This design was run with modified .lib files in place of the original ASAP7 PDK's. Gate delays, capacitances and power were changed (see the excerpt below), so these are not the results of the original ASAP7. The PDK's .lef, .gds and wire RC files are unchanged.

$ cat src/rtl/cpri_rx_unpkg.sv
// CPRI IQ receive unpacker: strips per-type padding from fixed 96-word frames and emits packets.
// Optional header stripping (words 0..2) is enabled by defining CPRI_RX_HDR_STRIP_EN.
module cpri_rx_unpkg (
   input  logic        clk,
   input  logic        rst_n,
   input  logic        i_iq_rx_valid,
   input  logic [63:0] i_iq_rx_data,
   input  logic [3:0]  i_data_type,
   output logic        o_vld,
   output logic        o_sop,
   output logic        o_eop,
   output logic [63:0] o_data,
   output logic        o_abort,
   output logic [15:0] o_frame_cnt
);

   localparam logic [6:0] LastIdx = 7'd95;
`ifdef CPRI_RX_HDR_STRIP_EN
   localparam logic [6:0] HdrLen = 7'd3;
`else
   localparam logic [6:0] HdrLen = 7'd0;
`endif

   typedef enum logic [1:0] {StIdle, StRecv, StPad, StErr} state_e;

   state_e      state_q, state_d;
   logic [6:0]  cnt_q, cnt_d;
   logic [3:0]  type_q, type_d;

   logic        vld_d, sop_d, eop_d, abort_d;
   logic [63:0] data_d;
   logic [15:0] fcnt_d;

   logic [6:0]  idx, cur_last;
   logic        past_hdr, pkt_started, in_pkt, frame_done;

   // Index of the last forwarded word; clipped to the frame end when the header shifts it out.
   function automatic logic [6:0] last_idx(input logic [3:0] t);
      logic [7:0] l;
      case (t)
         4'd1:    l = 8'd53;
         4'd2:    l = 8'd35;
         4'd3:    l = 8'd83;
         4'd4:    l = 8'd59;
         default: l = 8'd96;
      endcase
      l = l + {1'b0, HdrLen} - 8'd1;
      if (l > {1'b0, LastIdx}) l = {1'b0, LastIdx};
      return l[6:0];
   endfunction

   assign idx      = (state_q == StIdle) ? 7'd0 : cnt_q;
   assign cur_last = (state_q == StIdle) ? last_idx(i_data_type) : last_idx(type_q);

   always_ff @(posedge clk or negedge rst_n) begin
      if (!rst_n) begin
         state_q <= StIdle;
         cnt_q   <= 7'd0;
         type_q  <= 4'd0;
      end else begin
         state_q <= state_d;
         cnt_q   <= cnt_d;
         type_q  <= type_d;
      end
   end

   always_comb begin
      state_d = state_q;
      cnt_d   = cnt_q;
      type_d  = type_q;
      unique case (state_q)
         StIdle: begin
            if (i_iq_rx_valid) begin
               type_d  = i_data_type;
               cnt_d   = 7'd1;
               state_d = StRecv;
            end
         end
         StRecv: begin
            if (!i_iq_rx_valid) begin
               state_d = StErr;
               cnt_d   = 7'd0;
            end else if (cnt_q == cur_last) begin
               if (cnt_q == LastIdx) begin
                  state_d = StIdle;
                  cnt_d   = 7'd0;
               end else begin
                  state_d = StPad;
                  cnt_d   = cnt_q + 7'd1;
               end
            end else begin
               cnt_d = cnt_q + 7'd1;
            end
         end
         StPad: begin
            if (!i_iq_rx_valid) begin
               state_d = StErr;
               cnt_d   = 7'd0;
            end else if (cnt_q == LastIdx) begin
               state_d = StIdle;
               cnt_d   = 7'd0;
            end else begin
               cnt_d = cnt_q + 7'd1;
            end
         end
         StErr: begin
            if (!i_iq_rx_valid) state_d = StIdle;
         end
         default: state_d = StIdle;
      endcase
   end

   always_comb begin
`ifdef CPRI_RX_HDR_STRIP_EN
      past_hdr    = (idx >= HdrLen);
      pkt_started = (cnt_q > HdrLen);
`else
      past_hdr    = 1'b1;
      pkt_started = 1'b1;
`endif
      in_pkt     = i_iq_rx_valid && (state_q == StIdle || state_q == StRecv) &&
                   past_hdr && (idx <= cur_last);
      vld_d      = in_pkt;
      sop_d      = in_pkt && (idx == HdrLen);
      eop_d      = in_pkt && (idx == cur_last);
      data_d     = in_pkt ? i_iq_rx_data : 64'd0;
      // A truncated packet is only reported once its SOP has actually gone out.
      abort_d    = (state_q == StRecv) && !i_iq_rx_valid && pkt_started;
      frame_done = i_iq_rx_valid && (state_q == StRecv || state_q == StPad) && (cnt_q == LastIdx);
      fcnt_d     = o_frame_cnt + {15'd0, frame_done};
   end

   always_ff @(posedge clk or negedge rst_n) begin
      if (!rst_n) begin
         o_vld       <= 1'b0;
         o_sop       <= 1'b0;
         o_eop       <= 1'b0;
         o_data      <= 64'd0;
         o_abort     <= 1'b0;
         o_frame_cnt <= 16'd0;
      end else begin
         o_vld       <= vld_d;
         o_sop       <= sop_d;
         o_eop       <= eop_d;
         o_data      <= data_d;
         o_abort     <= abort_d;
         o_frame_cnt <= fcnt_d;
      end
   end

endmodule

$ cat config.mk
export PLATFORM = asap7
export DESIGN_NAME = cpri_rx_unpkg
export DESIGN_NICKNAME = d
export VERILOG_FILES = /design/src/rtl/cpri_rx_unpkg.sv
export SDC_FILE = /design/constraint.sdc
export NUM_CORES = 1
export LEC_CHECK = 0
export ABC_CLOCK_PERIOD_IN_PS = 520
export BC_NLDM_LIB_FILES = /design/modified/asap7sc7p5t_AO_RVT_FF_nldm_211120.lib /design/modified/asap7sc7p5t_INVBUF_RVT_FF_nldm_220122.lib /design/modified/asap7sc7p5t_OA_RVT_FF_nldm_211120.lib /design/modified/asap7sc7p5t_SIMPLE_RVT_FF_nldm_211120.lib /design/modified/asap7sc7p5t_SEQ_RVT_FF_nldm_220123.lib
export BUFFER_PORTS_ARGS = -buffer_cell BUFx2_ASAP7_75t_R
export CAP_MARGIN = 20
export CORE_MARGIN = 0.75
export CORE_UTILIZATION = 45
export CORNER = BC
export CTS_CLUSTER_DIAMETER = 15
export CTS_CLUSTER_SIZE = 20
export DETAILED_ROUTE_END_ITERATION = 7
export GPL_TIMING_DRIVEN = 0
export PLACE_DENSITY = 0.81
export REMOVE_ABC_BUFFERS = 1
export SYNTH_ARGS = -nofsm -noshare
export SYNTH_HDL_FRONTEND = slang
export SYNTH_SLANG_ARGS = --single-unit
$ cat constraint.sdc
# times in ps, capacitances in fF
create_clock -name clk -period 520 [get_ports clk]
set_input_delay 26 -clock clk [delete_from_list [all_inputs] [get_ports clk]]
set_output_delay 26 -clock clk [all_outputs]
set_load 5 [all_outputs]
$ cat asap7_excerpts/config.mk
# From asap7/config.mk (excerpt)
# A value set with ?= is a default, which the design's own settings replace.
export DONT_USE_CELLS          = *x1p*_ASAP7* *xp*_ASAP7*
export DONT_USE_CELLS          += SDF* ICG*
export IO_PLACER_H             ?= M4
export IO_PLACER_V             ?= M5
export PLACE_DENSITY ?= 0.60
export MIN_ROUTING_LAYER       ?= M2
export MIN_CLK_ROUTING_LAYER   ?= M4
export MAX_ROUTING_LAYER       ?= M7
$ cat asap7_excerpts/tech.lef
# From asap7/lef/asap7_tech_1x_201209.lef (excerpt)
LAYER M2
  TYPE ROUTING ;
  DIRECTION HORIZONTAL ;
  WIDTH 0.018 ;
  PITCH 0.045 0.036 ;
END M2
LAYER M3
  TYPE ROUTING ;
  DIRECTION VERTICAL ;
  PITCH 0.036 ;
  WIDTH 0.018 ;
END M3
LAYER M4
  TYPE ROUTING ;
  DIRECTION HORIZONTAL ;
  PITCH 0.048 ;
  WIDTH 0.024 ;
END M4
LAYER M5
  TYPE ROUTING ;
  DIRECTION VERTICAL ;
  PITCH 0.048 ;
  WIDTH 0.024 ;
END M5
LAYER M6
  TYPE ROUTING ;
  DIRECTION HORIZONTAL ;
  PITCH 0.064 ;
  WIDTH 0.032 ;
END M6
LAYER M7
  TYPE ROUTING ;
  DIRECTION VERTICAL ;
  PITCH 0.064 ;
  WIDTH 0.032 ;
  TYPE ROUTING ;
  DIRECTION VERTICAL ;
END M7
# From asap7/lef/asap7sc7p5t_28_R_1x_220121a.lef (excerpt)
SITE asap7sc7p5t
  CLASS CORE ;
  SIZE 0.054 BY 0.270 ;
END asap7sc7p5t
$ cat asap7_excerpts/setRC.tcl
# From asap7/setRC.tcl (excerpt)
# Resistance in kohm and capacitance in fF, per um of wire. Final timing uses extracted values instead.
set_layer_rc -layer M2 -resistance 4.62311E-02 -capacitance 1.84542E-01
set_layer_rc -layer M3 -resistance 3.63251E-02 -capacitance 1.53955E-01
set_layer_rc -layer M4 -resistance 2.03083E-02 -capacitance 1.89434E-01
set_layer_rc -layer M5 -resistance 1.93005E-02 -capacitance 1.71593E-01
set_layer_rc -layer M6 -resistance 1.18619E-02 -capacitance 1.76146E-01
set_layer_rc -layer M7 -resistance 1.25311E-02 -capacitance 1.47030E-01
set_wire_rc -signal -resistance 3.23151E-02 -capacitance 1.73323E-01
set_wire_rc -clock -resistance 5.13971E-02 -capacitance 1.44549E-01
$ cat asap7_excerpts/modified/cells.lib
/* Modified .lib (not the original ASAP7 values) */
/* An excerpt, not the whole library; the values are the modified ones that the flow read. Cells:
   for some kinds of gate, the type with the most instances after synthesis of the first run. Some
   cells of the worst setup path after synthesis of the first run are included. Delay tables are
   given for some arcs of that path, cut to the rows and columns near its slews and loads. Of an
   arc's conditions, only those that set its delay on the path are kept. Further tables are
   examples, with their first few index points only. Units and nominal conditions, the same in each
   file, are given once. Other cells, attributes and tables are omitted. */
/* /design/modified/asap7sc7p5t_AO_RVT_FF_nldm_211120.lib (modified) */
library (asap7sc7p5t_AO_RVT_FF_nldm_211120) {
  delay_model : table_lookup;
  capacitive_load_unit (1,ff);
  leakage_power_unit : "1pW";
  time_unit : "1ps";
  voltage_unit : "1V";
  nom_voltage : 0.77;
  lu_table_template (delay_template_7x7_x1) {
    variable_1 : input_net_transition;
    variable_2 : total_output_net_capacitance;
  }
  cell (AO21x1_ASAP7_75t_R) {
    area : 0.08748;
    leakage_power () {
      value : 91.0368;
    }
    pin (Y) {
      direction : output;
      function : "(A1 * A2) + (B)";
      max_capacitance : 46.08;
      timing () {
        related_pin : "A1";
        timing_sense : positive_unate;
        timing_type : combinational;
        cell_rise (delay_template_7x7_x1) {
          index_1 ("5, 10");
          index_2 ("0.72, 1.44, 2.88");
          values ( \
            "8.98301, 10.6402, 13.6084", \
            "9.62264, 11.2825, 14.2468" \
          );
        }
      }
    }
    pin (A1) {
      direction : input;
      capacitance : 0.657208;
    }
    pin (A2) {
      direction : input;
      capacitance : 0.672223;
    }
    pin (B) {
      direction : input;
      capacitance : 0.672531;
    }
  }
}
/* /design/modified/asap7sc7p5t_INVBUF_RVT_FF_nldm_220122.lib (modified) */
library (asap7sc7p5t_INVBUF_RVT_FF_nldm_211120) {
  lu_table_template (delay_template_7x7_x1) {
    variable_1 : input_net_transition;
    variable_2 : total_output_net_capacitance;
  }
  power_lut_template (power_template_7x7_x1) {
    variable_1 : input_transition_time;
    variable_2 : total_output_net_capacitance;
  }
  cell (BUFx2_ASAP7_75t_R) {
    area : 0.0729;
    leakage_power () {
      value : 106.984;
    }
    pin (Y) {
      direction : output;
      function : "A";
      max_capacitance : 92.16;
    }
    pin (A) {
      direction : input;
      capacitance : 0.559731;
    }
  }
  cell (BUFx4f_ASAP7_75t_R) {
    area : 0.11664;
    pin (Y) {
      direction : output;
      function : "A";
      max_capacitance : 184.32;
      timing () {
        related_pin : "A";
        timing_sense : positive_unate;
        timing_type : combinational;
        cell_rise (delay_template_7x7_x1) {
          index_1 ("5, 10, 20");
          index_2 ("5.76, 11.52");
          values ( \
            "9.39219, 12.0063", \
            "10.3494, 12.9827", \
            "12.0416, 14.6633" \
          );
        }
      }
    }
    pin (A) {
      direction : input;
      capacitance : 1.05725;
    }
  }
  cell (INVx1_ASAP7_75t_R) {
    area : 0.04374;
    leakage_power () {
      value : 31.3116;
    }
    pin (Y) {
      direction : output;
      function : "!A";
      max_capacitance : 46.08;
      timing () {
        related_pin : "A";
        timing_sense : negative_unate;
        timing_type : combinational;
        cell_rise (delay_template_7x7_x1) {
          index_1 ("5, 10, 20");
          index_2 ("0.72, 1.44");
          values ( \
            "2.93439, 4.05016", \
            "3.76945, 5.00027", \
            "4.95121, 6.58612" \
          );
        }
      }
      internal_power () {
        related_pin : "A";
        rise_power (power_template_7x7_x1) {
          index_1 ("5, 10");
          index_2 ("0.72, 1.44");
          values ( \
            "0.126452, 0.130234", \
            "0.121752, 0.124028" \
          );
        }
      }
    }
    pin (A) {
      direction : input;
      capacitance : 0.670042;
    }
  }
}
/* /design/modified/asap7sc7p5t_OA_RVT_FF_nldm_211120.lib (modified) */
library (asap7sc7p5t_OA_RVT_FF_nldm_211120) {
  lu_table_template (delay_template_7x7_x1) {
    variable_1 : input_net_transition;
    variable_2 : total_output_net_capacitance;
  }
  power_lut_template (power_template_7x7_x1) {
    variable_1 : input_transition_time;
    variable_2 : total_output_net_capacitance;
  }
  cell (OA21x2_ASAP7_75t_R) {
    area : 0.10206;
    leakage_power () {
      value : 245.074;
    }
    pin (Y) {
      direction : output;
      function : "(A1 * B) + (A2 * B)";
      max_capacitance : 92.16;
      timing () {
        related_pin : "A2";
        timing_sense : positive_unate;
        timing_type : combinational;
        cell_fall (delay_template_7x7_x1) {
          index_1 ("10, 20, 40");
          index_2 ("1.44, 2.88, 5.76");
          values ( \
            "16.2762, 18.4425, 22.1092", \
            "18.9461, 21.1229, 24.7812", \
            "23.1207, 25.3881, 29.135" \
          );
        }
      }
      internal_power () {
        related_pin : "B";
        when : "(!A1 * A2)";
        rise_power (power_template_7x7_x1) {
          index_1 ("5, 10");
          index_2 ("1.44, 2.88, 5.76");
          values ( \
            "0.17688, 0.185066, 0.194187", \
            "0.172074, 0.179716, 0.189322" \
          );
        }
      }
    }
    pin (A1) {
      direction : input;
      capacitance : 0.612173;
    }
    pin (A2) {
      direction : input;
      capacitance : 0.642005;
    }
    pin (B) {
      direction : input;
      capacitance : 0.629958;
    }
  }
}
/* /design/modified/asap7sc7p5t_SIMPLE_RVT_FF_nldm_211120.lib (modified) */
library (asap7sc7p5t_SIMPLE_RVT_FF_nldm_250407) {
  lu_table_template (delay_template_7x7) {
    variable_1 : input_net_transition;
    variable_2 : total_output_net_capacitance;
  }
  cell (AND3x1_ASAP7_75t_R) {
    area : 0.08748;
    cell_leakage_power : 71.5754;
    leakage_power () {
      value : 71.5754;
    }
    pin (Y) {
      direction : output;
      function : "(A * B * C)";
      max_capacitance : 46.08;
    }
    pin (A) {
      direction : input;
      capacitance : 0.777453;
    }
    pin (B) {
      direction : input;
      capacitance : 0.728812;
    }
    pin (C) {
      direction : input;
      capacitance : 0.768046;
    }
  }
  cell (AND5x2_ASAP7_75t_R) {
    area : 0.2916;
    pin (Y) {
      direction : output;
      function : "(A * B * C * D * E)";
      max_capacitance : 368.64;
      timing () {
        related_pin : "E";
        timing_sense : positive_unate;
        timing_type : combinational;
        cell_rise (delay_template_7x7) {
          index_1 ("5, 10, 20");
          index_2 ("5.76, 11.52, 23.04");
          values ( \
            "30.8743, 38.6888, 52.5952", \
            "31.5771, 39.3947, 53.2921", \
            "32.6371, 40.4544, 54.3607" \
          );
        }
      }
    }
    pin (A) {
      direction : input;
      capacitance : 1.29309;
    }
    pin (B) {
      direction : input;
      capacitance : 1.23593;
    }
    pin (C) {
      direction : input;
      capacitance : 1.27376;
    }
    pin (D) {
      direction : input;
      capacitance : 1.23414;
    }
    pin (E) {
      direction : input;
      capacitance : 1.22019;
    }
  }
  cell (NAND2x1_ASAP7_75t_R) {
    area : 0.08748;
    cell_leakage_power : 92.739;
    leakage_power () {
      value : 92.739;
    }
    pin (Y) {
      direction : output;
      function : "(!A) + (!B)";
      max_capacitance : 46.08;
      timing () {
        related_pin : "A";
        timing_sense : negative_unate;
        timing_type : combinational;
        cell_rise (delay_template_7x7) {
          index_1 ("5, 10");
          index_2 ("0.72, 1.44");
          values ( \
            "4.18767, 5.26889", \
            "5.07275, 6.16043" \
          );
        }
      }
    }
    pin (A) {
      direction : input;
      capacitance : 0.884764;
    }
    pin (B) {
      direction : input;
      capacitance : 0.886051;
    }
  }
  cell (NOR2x1_ASAP7_75t_R) {
    area : 0.08748;
    cell_leakage_power : 47.2491;
    leakage_power () {
      value : 47.2491;
    }
    pin (Y) {
      direction : output;
      function : "(!A * !B)";
      max_capacitance : 46.08;
      timing () {
        related_pin : "A";
        timing_sense : negative_unate;
        timing_type : combinational;
        cell_rise (delay_template_7x7) {
          index_1 ("5, 10");
          index_2 ("1.44, 2.88, 5.76");
          values ( \
            "5.08985, 7.25789, 11.5437", \
            "5.84037, 8.01925, 12.3189" \
          );
        }
      }
    }
    pin (A) {
      direction : input;
      capacitance : 0.969602;
    }
    pin (B) {
      direction : input;
      capacitance : 0.982729;
    }
  }
  cell (OR3x1_ASAP7_75t_R) {
    area : 0.08748;
    cell_leakage_power : 143.429;
    leakage_power () {
      value : 143.429;
    }
    pin (Y) {
      direction : output;
      function : "(A) + (B) + (C)";
      max_capacitance : 46.08;
      timing () {
        related_pin : "A";
        timing_sense : positive_unate;
        timing_type : combinational;
        cell_rise (delay_template_7x7) {
          index_1 ("5, 10, 20");
          index_2 ("0.72, 1.44");
          values ( \
            "5.29233, 6.39503", \
            "6.03787, 7.14196", \
            "7.05621, 8.1762" \
          );
        }
      }
    }
    pin (A) {
      direction : input;
      capacitance : 0.53603;
    }
    pin (B) {
      direction : input;
      capacitance : 0.502813;
    }
    pin (C) {
      direction : input;
      capacitance : 0.52994;
    }
  }
  cell (TIEHIx1_ASAP7_75t_R) {
    area : 0.04374;
    cell_leakage_power : 1.59132;
    leakage_power () {
      value : 1.59132;
    }
    pin (H) {
      direction : output;
      function : "1";
    }
  }
  cell (XNOR2x1_ASAP7_75t_R) {
    area : 0.17496;
    pin (Y) {
      direction : output;
      function : "(A * B) + (!A * !B)";
      max_capacitance : 46.08;
      timing () {
        related_pin : "B";
        timing_sense : positive_unate;
        timing_type : combinational;
        when : "A";
        cell_fall (delay_template_7x7) {
          index_1 ("5, 10");
          index_2 ("0.72, 1.44, 2.88");
          values ( \
            "11.7745, 13.3777, 16.2921", \
            "13.3187, 14.9138, 17.8241" \
          );
        }
      }
    }
    pin (A) {
      direction : input;
      capacitance : 1.44585;
    }
    pin (B) {
      direction : input;
      capacitance : 1.46135;
    }
  }
  cell (XNOR2x2_ASAP7_75t_R) {
    area : 0.16038;
    cell_leakage_power : 166.714;
    leakage_power () {
      value : 166.714;
    }
    pin (Y) {
      direction : output;
      function : "(A * B) + (!A * !B)";
      max_capacitance : 92.16;
    }
    pin (A) {
      direction : input;
      capacitance : 0.930726;
    }
    pin (B) {
      direction : input;
      capacitance : 0.872332;
    }
  }
}
/* /design/modified/asap7sc7p5t_SEQ_RVT_FF_nldm_220123.lib (modified) */
library (asap7sc7p5t_SEQ_RVT_FF_nldm_220123) {
  lu_table_template (delay_template_7x7) {
    variable_1 : input_net_transition;
    variable_2 : total_output_net_capacitance;
  }
  power_lut_template (passive_power_template_7x1) {
    variable_1 : input_transition_time;
  }
  cell (DFFASRHQNx1_ASAP7_75t_R) {
    area : 0.37908;
    leakage_power () {
      value : 268.846;
    }
    pin (QN) {
      direction : output;
      function : "IQN";
      max_capacitance : 46.08;
      timing () {
        related_pin : "CLK";
        timing_sense : non_unate;
        timing_type : rising_edge;
        cell_fall (delay_template_7x7) {
          index_1 ("5, 10");
          index_2 ("2.88, 5.76");
          values ( \
            "37.4053, 45.1119", \
            "38.6356, 46.3399" \
          );
        }
      }
    }
    pin (CLK) {
      direction : input;
      capacitance : 0.603782;
      internal_power () {
        when : "(!D * !RESETN * !SETN * !QN)";
        rise_power (passive_power_template_7x1) {
          index_1 ("5, 10, 20");
          values ( \
            "0.36126, 0.356033, 0.35097" \
          );
        }
      }
    }
    pin (D) {
      direction : input;
      capacitance : 0.748115;
    }
    pin (RESETN) {
      direction : input;
      capacitance : 0.963491;
    }
    pin (SETN) {
      direction : input;
      capacitance : 1.39735;
    }
    ff (IQN,IQNN) {
      clear : "!SETN";
      clocked_on : "CLK";
      next_state : "!D";
      preset : "!RESETN";
    }
  }
}
The following results are with the modified .lib, not the original.
# --- Cells and area after synthesis of the first run, for the excerpt's cell types ---
synth_cells_by_type:
  columns: ["cell_type", "n", "area_um2"]
  rows:
  - ["INVx1", 98, 4.287]
  - ["DFFASRHQNx1", 97, 36.771]
  - ["OA21x2", 73, 7.450]
  - ["OR3x1", 21, 1.837]
  - ["XNOR2x2", 17, 2.726]
  - ["BUFx2", 13, 0.948]
  - ["AND3x1", 12, 1.050]
  - ["NAND2x1", 12, 1.050]
  - ["AO21x1", 11, 0.962]
  - ["NOR2x1", 9, 0.787]
  - ["BUFx4f", 4, 0.467]
  - ["XNOR2x1", 2, 0.350]
  - ["AND5x2", 1, 0.292]
  - ["TIEHIx1", 1, 0.044]
  - ["types not in the excerpt (25)", 86, 10.731]
  - ["total", 457, 69.751]

# --- Slew, load and delay along the worst setup path after synthesis of the first run ---
# OpenSTA, ideal clock, no wires.
synth_path_start:
  kind: "reg-to-reg"
  launch_clk_at_ps: 0.0
synth_path_arcs:
  columns: ["cell_type", "arc", "edges", "in_slew_ps", "fanout", "load_cap_fF", "arc_delay_ps", "out_arrival_ps"]
  rows:
  - ["DFFASRHQNx1", "CLK -> QN", "rise -> fall", 0.0, 7, 5.65, 43.6, 43.6]
  - ["AND2x4", "B -> Y", "fall -> fall", 32.0, 6, 6.05, 20.2, 63.8]
  - ["XNOR2x1", "B -> Y", "fall -> fall", 10.0, 2, 1.17, 14.3, 78.1]
  - ["OA21x2", "A2 -> Y", "fall -> fall", 10.1, 1, 1.15, 15.8, 93.9]
  - ["OA31x2", "A3 -> Y", "fall -> fall", 6.6, 2, 1.75, 15.6, 109.5]
  - ["NOR2x1", "A -> Y", "fall -> rise", 9.3, 2, 1.89, 6.4, 115.9]
  - ["AND5x2", "E -> Y", "rise -> rise", 8.4, 3, 2.41, 26.8, 142.7]
  - ["BUFx6f", "A -> Y", "rise -> rise", 13.0, 10, 8.55, 10.6, 153.4]
  - ["BUFx4f", "A -> Y", "rise -> rise", 7.7, 10, 6.42, 10.2, 163.6]
  - ["OA21x2", "A2 -> Y", "rise -> rise", 8.1, 1, 0.75, 13.2, 176.8]
synth_path_end:
  arrival_ps: 176.8
  required_time_ps: 508.3
  path_slack_ps: 331.5

The following results are with the modified .lib, not the original.
==> qor.csv, run 1 <==
metric,value,unit
setup tns final,0,ps
Worst Path Required,540,ps
placed instance area,85.60,um^2
"Top FF cell, synth",DFFASRHQNx1,
Area Growth Syn to Fin,31.67,%
power density over the cells,9921,nW/um^2
Least-Margin Pin Slew,194.8,ps
clock tree sinks,97,
synth top area cells,"DFFASRHQNx1 (53%), OA21x2 (11%), INVx1 (6.1%)",
fmax,3228,MHz
register clock-pin slew on the reported worst setup and hold paths,17,ps
post-route cell area,91.84,um^2
GRT Residual Overflow,0,
row count,45,
routed len/inst,1.720,um
status,completed,
first-pass GRT wire length,2289,um
chip height,13.95,um
TritonCTS buffer count,9,
r2r setup slk,210,ps
All-Layer GR Usage,0.08996,
global placer's final weighted congestion,0.5542,
Total Wirelength,1457,um
ANT cells,0,
register area share after synthesis,0.5272,
Worst setup EP type,flip-flop,
# DRC,0,
Synth Warn #,1,
Max Fanout on Critical Path,66,
max cap viols,0,
"Async S/R FF share, synth",1.000,
post-synth top area share,0.5272,
1st-iter DRT viols,146,
most common cell in the netlist,INVx1,
Commonest cells post-synth,"INVx1 (98), DFFASRHQNx1 (97), OA21x2 (73), OR3x1 (21), XNOR2x2 (17)",
Routed Antenna Nets,0,
FF-to-FF End,o_data[59],
cell count after synthesis,457,
Crit-path slowest cell,AND5x2,
Final Max Tran Viols,0,
R2R depth,6,
Slew HR,0.3913,
arrival time of the worst setup path,330,ps
Nets,825,
# IOs,155,
Tcrit/Tclk final,0.5957,
placed insts,773,
Synth area leader,DFFASRHQNx1,
"delay-heaviest family, CP",simple AND/OR/NAND/NOR gates,
full die area,194.6,um^2
I/O Buffers,154,
share of layout cells above drive strength 1,0.4597,
Crit Path Category,reg2reg,
Die Wd,13.95,um
CTS tree,built,
Fin Hold WS,1.391,ps
cells along the critical path,"AND2x2, AND3x1, AOI22x1, OAI21x1, AND5x2, OA21x2",
final design utilization,0.6086,
maximum number of pins on one net before global-route repair,67,
final cell count without fillers,847,
final number of setup-violating endpoints,0,
Synth cell types,39,
clock latency on the worst-skew pair,32,ps
Synth Cell Area,69.75,um^2
H-tree Lvls,3,
first-pass iteration count of the detailed router,4,
starting density of the core,0.4622,
clk_skew,3.335,ps
Final HPWL DP,1024,um
vias in the first global route,4959,
Mean Syn Cell Area,0.1526,um^2
static leakage,63.67,nW
Max clock buf depth,2,
number of synthesized register bits,97,
core area,150.9,um^2
Hold Crit Class,in2reg,
Clock Tree Root,BUFx4,
"Hold Violations, Final",0,
Worst path depth,6,
startpoint types,flip-flop,
RSZ-0062 raised after global routing,no,
R2R Path Start,state_q[0],
CP bufs+invs,0,
Critical Path Start,state_q[0],
via-per-instance ratio,6.143,
cells resized by post-CTS repair,0,
DR vias,5203,
Worst path max stage delay,67,ps
crit path time final,309.8,ps
worst IR drop on VDD,2.674,mV
crit path capture,o_data[59],
cell families (layout without fill, tap and decap cells):
logic type | count (synthesis) | after routing | synth area share
AO/OA/AOI/OAI | 115 | 115 | 0.1827
XOR/XNOR | 22 | 22 | 0.05142
buffers and inverters | 123 | 327 | 0.09762
flip-flops | 97 | 97 | 0.5272
other | 1 | 97 | 0.0006271
AND/OR/NAND/NOR | 99 | 99 | 0.1405
timing repair:
action,CTS,global route
setup buffers,0,0
hold endpoints to repair,40,20
hold buffers,40,20
area by class of cell:
class,count,area [um^2]
Clock buffer,11,1.560
Multi-Input combinational cell,236,26.13
Fill cell,644,59.06
Timing Repair Buffer,215,15.92
Tap cell,90,2.624
Tie cell,97,4.243
Inverter,98,4.287
Clock inverter,3,0.3062
Sequential cell,97,36.77
worst min path at each step:
stage	start	endpoint	depth (start not counted)
global route	i_iq_rx_data[12]	o_data[12]	2
global placement	i_iq_rx_data[34]	o_data[34]	2
CTS	i_iq_rx_data[9]	o_data[9]	2
floorplan	rst_n	cnt_q[0]	0
finish	i_iq_rx_data[12]	o_data[12]	2
detailed placement	i_iq_rx_data[0]	o_data[0]	2
power breakdown:
part	switching (mW)	leakage (nW)	internal (mW)
Combinational	0.210	47.0	0.169
Sequential	0.0512	14.8	0.291
Clock	0.108	1.88	0.0821
Total	0.369	63.7	0.542
state kept, by name, indices dropped and copies added, names as in the netlist:
register / count
cnt_q: 7
o_vld: 1
o_frame_cnt: 16
type_q: 4
o_sop: 1
o_eop: 1
o_abort: 1
o_data: 64
state_q: 2
metrics by stage:
stage	power, mW	setup slack, ps
global placement	0.7052	235.9
floorplan	0.6232	264.7
detailed placement	0.7122	235.1
global route	0.9378	204.1
CTS	0.9075	232.4
finish	0.9111	210.2
cell usage in the layout, fill, tap and decap left out, types with 2 or more instances in the layout:
cell,synthesis,final
NOR2x1,9,9
NAND3x1,5,5
BUFx4,0,9
OAI21x1,11,11
OR2x2,7,7
AND2x2,9,9
AOI21x1,3,3
AND5x1,3,3
INVx1,98,98
OA211x2,4,4
OR5x1,3,3
OR3x1,21,21
BUFx2,13,214
NAND2x1,12,12
INVx6,0,2
XOR2x1,2,2
AOI22x1,2,2
XNOR2x2,17,17
TIEHIx1,1,97
AND4x1,5,5
BUFx16f,0,3
XNOR2x1,2,2
AOI211x1,2,2
AO221x1,2,2
OR4x1,9,9
AO21x1,11,11
DFFASRHQNx1,97,97
OA21x2,73,73
OA22x2,2,2
AO211x2,2,2
AND3x1,12,12
routing by layer:
| layer | track usage | vias to the layer above | wire, um |
|---|---|---|---|
| M6 | 0 | 0 | 0 |
| M4 | 0.02953 | 68 | 190 |
| M3 | 0.1817 | 399 | 719 |
| M5 | 0.03325 | 0 | 52 |
| M1 | - | 1963 | - |
| M7 | 0 | - | 0 |
| M2 | 0.1973 | 2773 | 494 |
Note: power is estimated with default switching activity, not from simulation.
==> run 2: changes to the inputs <==
--- a/config.mk
+++ b/config.mk
@@ -5,7 +5,7 @@
 export SDC_FILE = /design/constraint.sdc
 export NUM_CORES = 1
 export LEC_CHECK = 0
-export ABC_CLOCK_PERIOD_IN_PS = 520
+export ABC_CLOCK_PERIOD_IN_PS = 295
 export BC_NLDM_LIB_FILES = /design/modified/asap7sc7p5t_AO_RVT_FF_nldm_211120.lib /design/modified/asap7sc7p5t_INVBUF_RVT_FF_nldm_220122.lib /design/modified/asap7sc7p5t_OA_RVT_FF_nldm_211120.lib /design/modified/asap7sc7p5t_SIMPLE_RVT_FF_nldm_211120.lib /design/modified/asap7sc7p5t_SEQ_RVT_FF_nldm_220123.lib
 export BUFFER_PORTS_ARGS = -buffer_cell BUFx2_ASAP7_75t_R
 export CAP_MARGIN = 20
==> constraint.sdc (replaced) <==
# times in ps, capacitances in fF
create_clock -name clk -period 295 [get_ports clk]
set_input_delay 14.75 -clock clk [delete_from_list [all_inputs] [get_ports clk]]
set_output_delay 14.75 -clock clk [all_outputs]
set_load 5 [all_outputs]
The following results are with the modified .lib, not the original.
==> run 2 against run 1 <==
- count of clock-buffer cells in the layout unchanged
- global-route usage increased by 1.0 points
- maximum frequency increased by 18%
- via count increased by 10%
- hold slack improved by 1.0 ps
- largest power group unchanged
- highest routed layer unchanged
==> qor.csv, run 2 (same netlist as run 1, synthesis figures left out) <==
metric,value,unit
status,completed,
Routed Antenna Nets,0,
Largest register FFs,64,
Tcrit/Tclk final,0.8929,
first-pass GRT wire length,2549,um
post-route cell area,97.63,um^2
register clock-pin slew on the reported worst setup and hold paths,16,ps
GRT Residual Overflow,0,
wl on M2,536,um
Final HPWL DP,1024,um
setup tns final,0,ps
worst IR drop on VDD,4.570,mV
H-tree Lvls,3,
# DRC,0,
share of layout cells above drive strength 1,0.5090,
"Hold Violations, Final",0,
R2R Path Start,state_q[0],
Slew HR,0.5383,
full die area,194.6,um^2
max cap viols,0,
Area Growth Syn to Fin,39.97,%
Min-Delay Path Depth,3,
TritonCTS buffer count,9,
1st-iter DRT viols,152,
Worst setup EP type,flip-flop,
Hold Crit Class,in2reg,
clock tree sinks,97,
vias in the first global route,5540,
Max Fanout on Critical Path,33,
M3 wire length,813,um
routed len/inst,1.768,um
crit path time final,263.4,ps
Max clock buf depth,2,
R2R depth,6,
chip height,13.95,um
first-pass iteration count of the detailed router,4,
Hold Crit Start,i_data_type[1],
Fillers,628,
Total Wirelength,1632,um
"Most flops, register",o_data,
Die Wd,13.95,um
Least-Margin Pin Slew,147.7,ps
ANT cells,0,
clk_skew,3.254,ps
starting density of the core,0.4622,
Final Max Tran Viols,0,
placed instance area,85.60,um^2
maximum number of pins on one net before global-route repair,67,
Critical Path Start,state_q[0],
via-per-instance ratio,6.216,
row count,45,
RSZ-0062 raised after global routing,no,
fmax,3796,MHz
I/O Buffers,154,
global placer's final weighted congestion,0.5542,
"commonest cells after routing, fill and taps aside","BUFx2 (288), INVx1 (98), DFFASRHQNx1 (97), TIEHIx1 (97), OA21x2 (74)",
Worst Path Required,315,ps
Largest regs,"o_data x64, o_frame_cnt x16, cnt_q x7",
WL M4,223,um
clock latency on the worst-skew pair,32,ps
arrival time of the worst setup path,283,ps
# IOs,155,
Final Total Pwr,1.631,mW
Nets,901,
DR vias,5737,
core area,150.9,um^2
static leakage,67.87,nW
final number of setup-violating endpoints,0,
Clock Tree Root,BUFx4,
power density over the cells,16710,nW/um^2
CTS tree,built,
Crit Path Category,reg2reg,
All-Layer GR Usage,0.1002,
"commonest non-fill, non-tap cell in the layout",BUFx2,
startpoint types,flip-flop,
==> run 2: cell count changes in the layout (fill, tap and decap cells not counted) <==
| cell | change |
|---|---|
| AND5x2 | +1 |
| OA21x2 | +1 |
| BUFx2 | +74 |
==> run 2: power breakdown <==
| part | total (mW) | switching (mW) | internal (mW) |
|---|---|---|---|
| registers | 0.604 | 0.0910 | 0.513 |
| logic | 0.693 | 0.383 | 0.310 |
| clock network | 0.334 | 0.189 | 0.145 |
| total | 1.63 | 0.664 | 0.968 |
==> run 2: stage by stage <==
step	instances	utilization	setup slack, ps	hold slack (ps)
6_report	923	0.6470	31.59	2.396
5_1_grt	923	0.6470	24.12	0.9943
4_1_cts	920	0.6439	7.394	1.895
3_5_place_dp	773	0.5672	10.09	23.04
3_3_place_gp	772	0.5651	10.91	22.93
2_1_floorplan	528	-	39.74	1.227
==> run 2: metal layers <==
| layer | vias up | part of all wire | GRT usage |
|---|---|---|---|
| M1 | 2122 | - | - |
| M2 | 3050 | 0.33 | 0.2132 |
| M3 | 492 | 0.50 | 0.2114 |
| M4 | 73 | 0.14 | 0.03137 |
| M5 | 0 | 0.036 | 0.03347 |
| M6 | 0 | 0 | 0 |
| M7 | - | 0 | 0 |
==> run 2: worst paths after layout <==
check / slack, ps / endpoint
setup / recovery: 32 / o_data[29]
hold / removal: 2 / type_q[1]
setup reg to reg: 32 / o_data[29]
hold reg to reg: 38 / o_frame_cnt[8]
max in group asynchronous: 228 / o_data[59]
min in group asynchronous: 3 / type_q[1]
==> run 2: final cells by class <==
type	count	area, um^2	area share
Clock buffer	11	1.560	0.01598
Clock inverter	3	0.3062	0.003136
Inverter	98	4.287	0.04391
Multi-Input combinational cell	238	26.52	0.2717
Sequential cell	97	36.77	0.3766
Tap cell	90	2.624	0.02688
Tie cell	97	4.243	0.04346
Timing Repair Buffer	289	21.32	0.2183
==> run 2: repair_timing <==
| item | 4_1_cts | 5_1_grt |
|---|---|---|
| endpoints found under the hold margin | 71 | 1 |
| setup buffers | 0 | 0 |
| endpoints found under the setup margin | 0 | 52 |
| gates resized for setup | 0 | 1 |
| hold buffers | 133 | 1 |
==> run 2: worst max-delay path, cell delays in order (launching register included) <==
cell and delay, ps:
DFFASRHQNx1 62, AND2x2 36, AND3x1 28, AOI22x1 10
OAI21x1 22, AND5x2 50, OA21x2 25
==> run 3: changes to the inputs <==
--- a/config.mk
+++ b/config.mk
@@ -7,7 +7,6 @@
 export LEC_CHECK = 0
 export ABC_CLOCK_PERIOD_IN_PS = 295
 export BC_NLDM_LIB_FILES = /design/modified/asap7sc7p5t_AO_RVT_FF_nldm_211120.lib /design/modified/asap7sc7p5t_INVBUF_RVT_FF_nldm_220122.lib /design/modified/asap7sc7p5t_OA_RVT_FF_nldm_211120.lib /design/modified/asap7sc7p5t_SIMPLE_RVT_FF_nldm_211120.lib /design/modified/asap7sc7p5t_SEQ_RVT_FF_nldm_220123.lib
-export BUFFER_PORTS_ARGS = -buffer_cell BUFx2_ASAP7_75t_R
 export CAP_MARGIN = 20
 export CORE_MARGIN = 0.75
 export CORE_UTILIZATION = 45
@@ -15,8 +14,9 @@
 export CTS_CLUSTER_DIAMETER = 15
 export CTS_CLUSTER_SIZE = 20
 export DETAILED_ROUTE_END_ITERATION = 7
+export DONT_BUFFER_PORTS = 1
 export GPL_TIMING_DRIVEN = 0
-export PLACE_DENSITY = 0.81
+export PLACE_DENSITY = 0.72
 export REMOVE_ABC_BUFFERS = 1
 export SYNTH_ARGS = -nofsm -noshare
 export SYNTH_HDL_FRONTEND = slang
The following results are with the modified .lib, not the original.
==> run 3 against run 2 <==
- total power is 0.67% lower
- routed wire length is 1.6% higher
- critical endpoint is now o_data[57]
- largest power group unchanged
- clock power is 4% higher
- flip-flop and latch count stayed put
- critical path depth is 1 higher
- utilization is 3.7 points lower
- non-clock buffer count is 79 lower
- first-iteration DRC count is 22% higher
- setup slack worse by 5.2 ps
- cell area is 5.7% lower
- register-to-register slack worse by 5 ps
==> qor.csv, run 3 (same netlist as run 1, synthesis figures left out) <==
metric,value,unit
status,completed,
DP Worst Slack,11.30,ps
ANT cells,0,
routed len/inst,1.960,um
I/O Buffers,0,
WL M4,216,um
starting density of the core,0.4622,
Worst Path Required,316,ps
GRT Residual Overflow,0,
Largest regs,"o_data x64, o_frame_cnt x16, cnt_q x7",
row count,45,
"commonest non-fill, non-tap cell in the layout",BUFx2,
power density over the cells,17610,nW/um^2
Fin Hold WS,0.5506,ps
startpoint types,flip-flop,
Critical Path Start,state_q[0],
r2r setup slk,26,ps
register clock-pin slew on the reported worst setup and hold paths,20,ps
clock group share of total power,0.214,
Die Wd,13.95,um
R2R depth,7,
wl on M2,531,um
Final Max Tran Viols,0,
arrival time of the worst setup path,289,ps
Hold Crit Class,in2reg,
Max clock buf depth,2,
Crit Path Category,reg2reg,
final design utilization,0.6099,
static leakage,63.40,nW
Area Growth Syn to Fin,31.94,%
Switching Fraction,0.4088,
R2R Path Start,state_q[0],
Logic pwr share,0.414,
final number of setup-violating endpoints,0,
All-Layer GR Usage,0.08983,
sequential power share,0.372,
vias in the first global route,4739,
share of layout cells above drive strength 1,0.4590,
RSZ-0062 raised after global routing,no,
Routed Antenna Nets,0,
setup ws final,26.39,ps
Pint,957.8,uW
setup tns final,0,ps
core area,150.9,um^2
clock latency on the worst-skew pair,32,ps
DR vias,5428,
chip height,13.95,um
Largest register FFs,64,
clock tree sinks,97,
first-pass iteration count of the detailed router,4,
Final Total Pwr,1.620,mW
sw power,662.4,uW
H-tree Lvls,3,
CTS tree,built,
full die area,194.6,um^2
Max Fanout on Critical Path,33,
first-pass GRT wire length,2256,um
TritonCTS buffer count,9,
"Most flops, register",o_data,
Worst setup EP type,flip-flop,
Nets,822,
worst IR drop on VDD,4.860,mV
M3 wire length,853,um
crit path capture,o_data[57],
Slew HR,0.1005,
"Hold Violations, Final",0,
"commonest cells after routing, fill and taps aside","BUFx2 (209), INVx1 (98), DFFASRHQNx1 (97), TIEHIx1 (97), OA21x2 (74)",
Tcrit/Tclk final,0.9106,
maximum number of pins on one net before global-route repair,88,
# IOs,155,
max cap viols,0,
# DRC,0,
1st-iter DRT viols,186,
crit path time final,268.6,ps
Least-Margin Pin Slew,287.8,ps
FF-to-FF End,o_data[57],
fmax,3723,MHz
via-per-instance ratio,6.416,
Total Wirelength,1658,um
global placer's final weighted congestion,0.5486,
Final HPWL DP,935.1,um
clk_skew,2.881,ps
Clock Tree Root,BUFx4,
-- run 3: changes by cell type in the layout (fill, tap and decap cells not counted) --
cell,before,now
BUFx16f,3,1
BUFx2,288,209
BUFx4,9,11
BUFx6f,0,2
BUFx8,0,1
CKINVDCx5p33,0,1
INVx3,1,0
INVx6,2,1
-- run 3: layer usage --
metal,up-vias,share of wire,track usage
M1,1963,-,-
M2,2944,0.32,0.1957
M3,453,0.51,0.1819
M4,68,0.13,0.03096
M5,0,0.034,0.03240
M6,0,0,0
M7,-,0,0
-- run 3: how the worst min path moves through the flow --
stage                     start         end  slack [ps]  depth (start not counted)
3_5_place_dp              rst_n   type_q[0]           7                          0
2_1_floorplan             rst_n    cnt_q[0]           1                          0
6_report       i_iq_rx_data[29]  o_data[29]         0.6                          4
4_1_cts        i_iq_rx_data[62]  o_data[62]         -19                          1
3_3_place_gp              rst_n   type_q[2]           6                          0
5_1_grt        i_iq_rx_data[29]  o_data[29]           2                          4
-- run 3: per-stage QoR --
stage | area [um^2] | cells
after floorplan | 71.43 | 528
after global placement | 74.05 | 618
after detailed placement | 74.05 | 618
after CTS | 85.66 | 762
after global routing | 92.03 | 846
final | 92.03 | 846
-- run 3: timing repair --
action	in CTS	in global routing
hold buffers	128	82
setup buffers	0	0
endpoints found under the setup margin	0	53
hold endpoints to repair	168	71
-- run 3: power groups by stage --
stage	Clock [mW]	Sequential (mW)	Combinational [mW]
6_report	0.346	0.604	0.671
5_1_grt	0.361	0.610	0.694
3_3_place_gp	0	0.611	0.533
4_1_cts	0.348	0.602	0.624
3_5_place_dp	0	0.612	0.538
2_1_floorplan	0	0.599	0.499
-- run 3: critical path, stage by stage, from the launching register on --
cell and delay, ps:
DFFASRHQNx1 63, AND2x2 36, AND3x1 28, AOI22x1 9
OAI21x1 21, AND5x2 48, OA21x2 25, BUFx2 8
-- run 3: final cells by class --
cell class,instances,area (um^2)
clock inverters,2,0.4374
multi-input cells,238,26.52
well taps,90,2.624
tie cells,97,4.243
clock buffers,14,1.735
flip-flops and latches,97,36.77
inverters,98,4.287
repair buffers,210,15.41
fillers,679,58.87
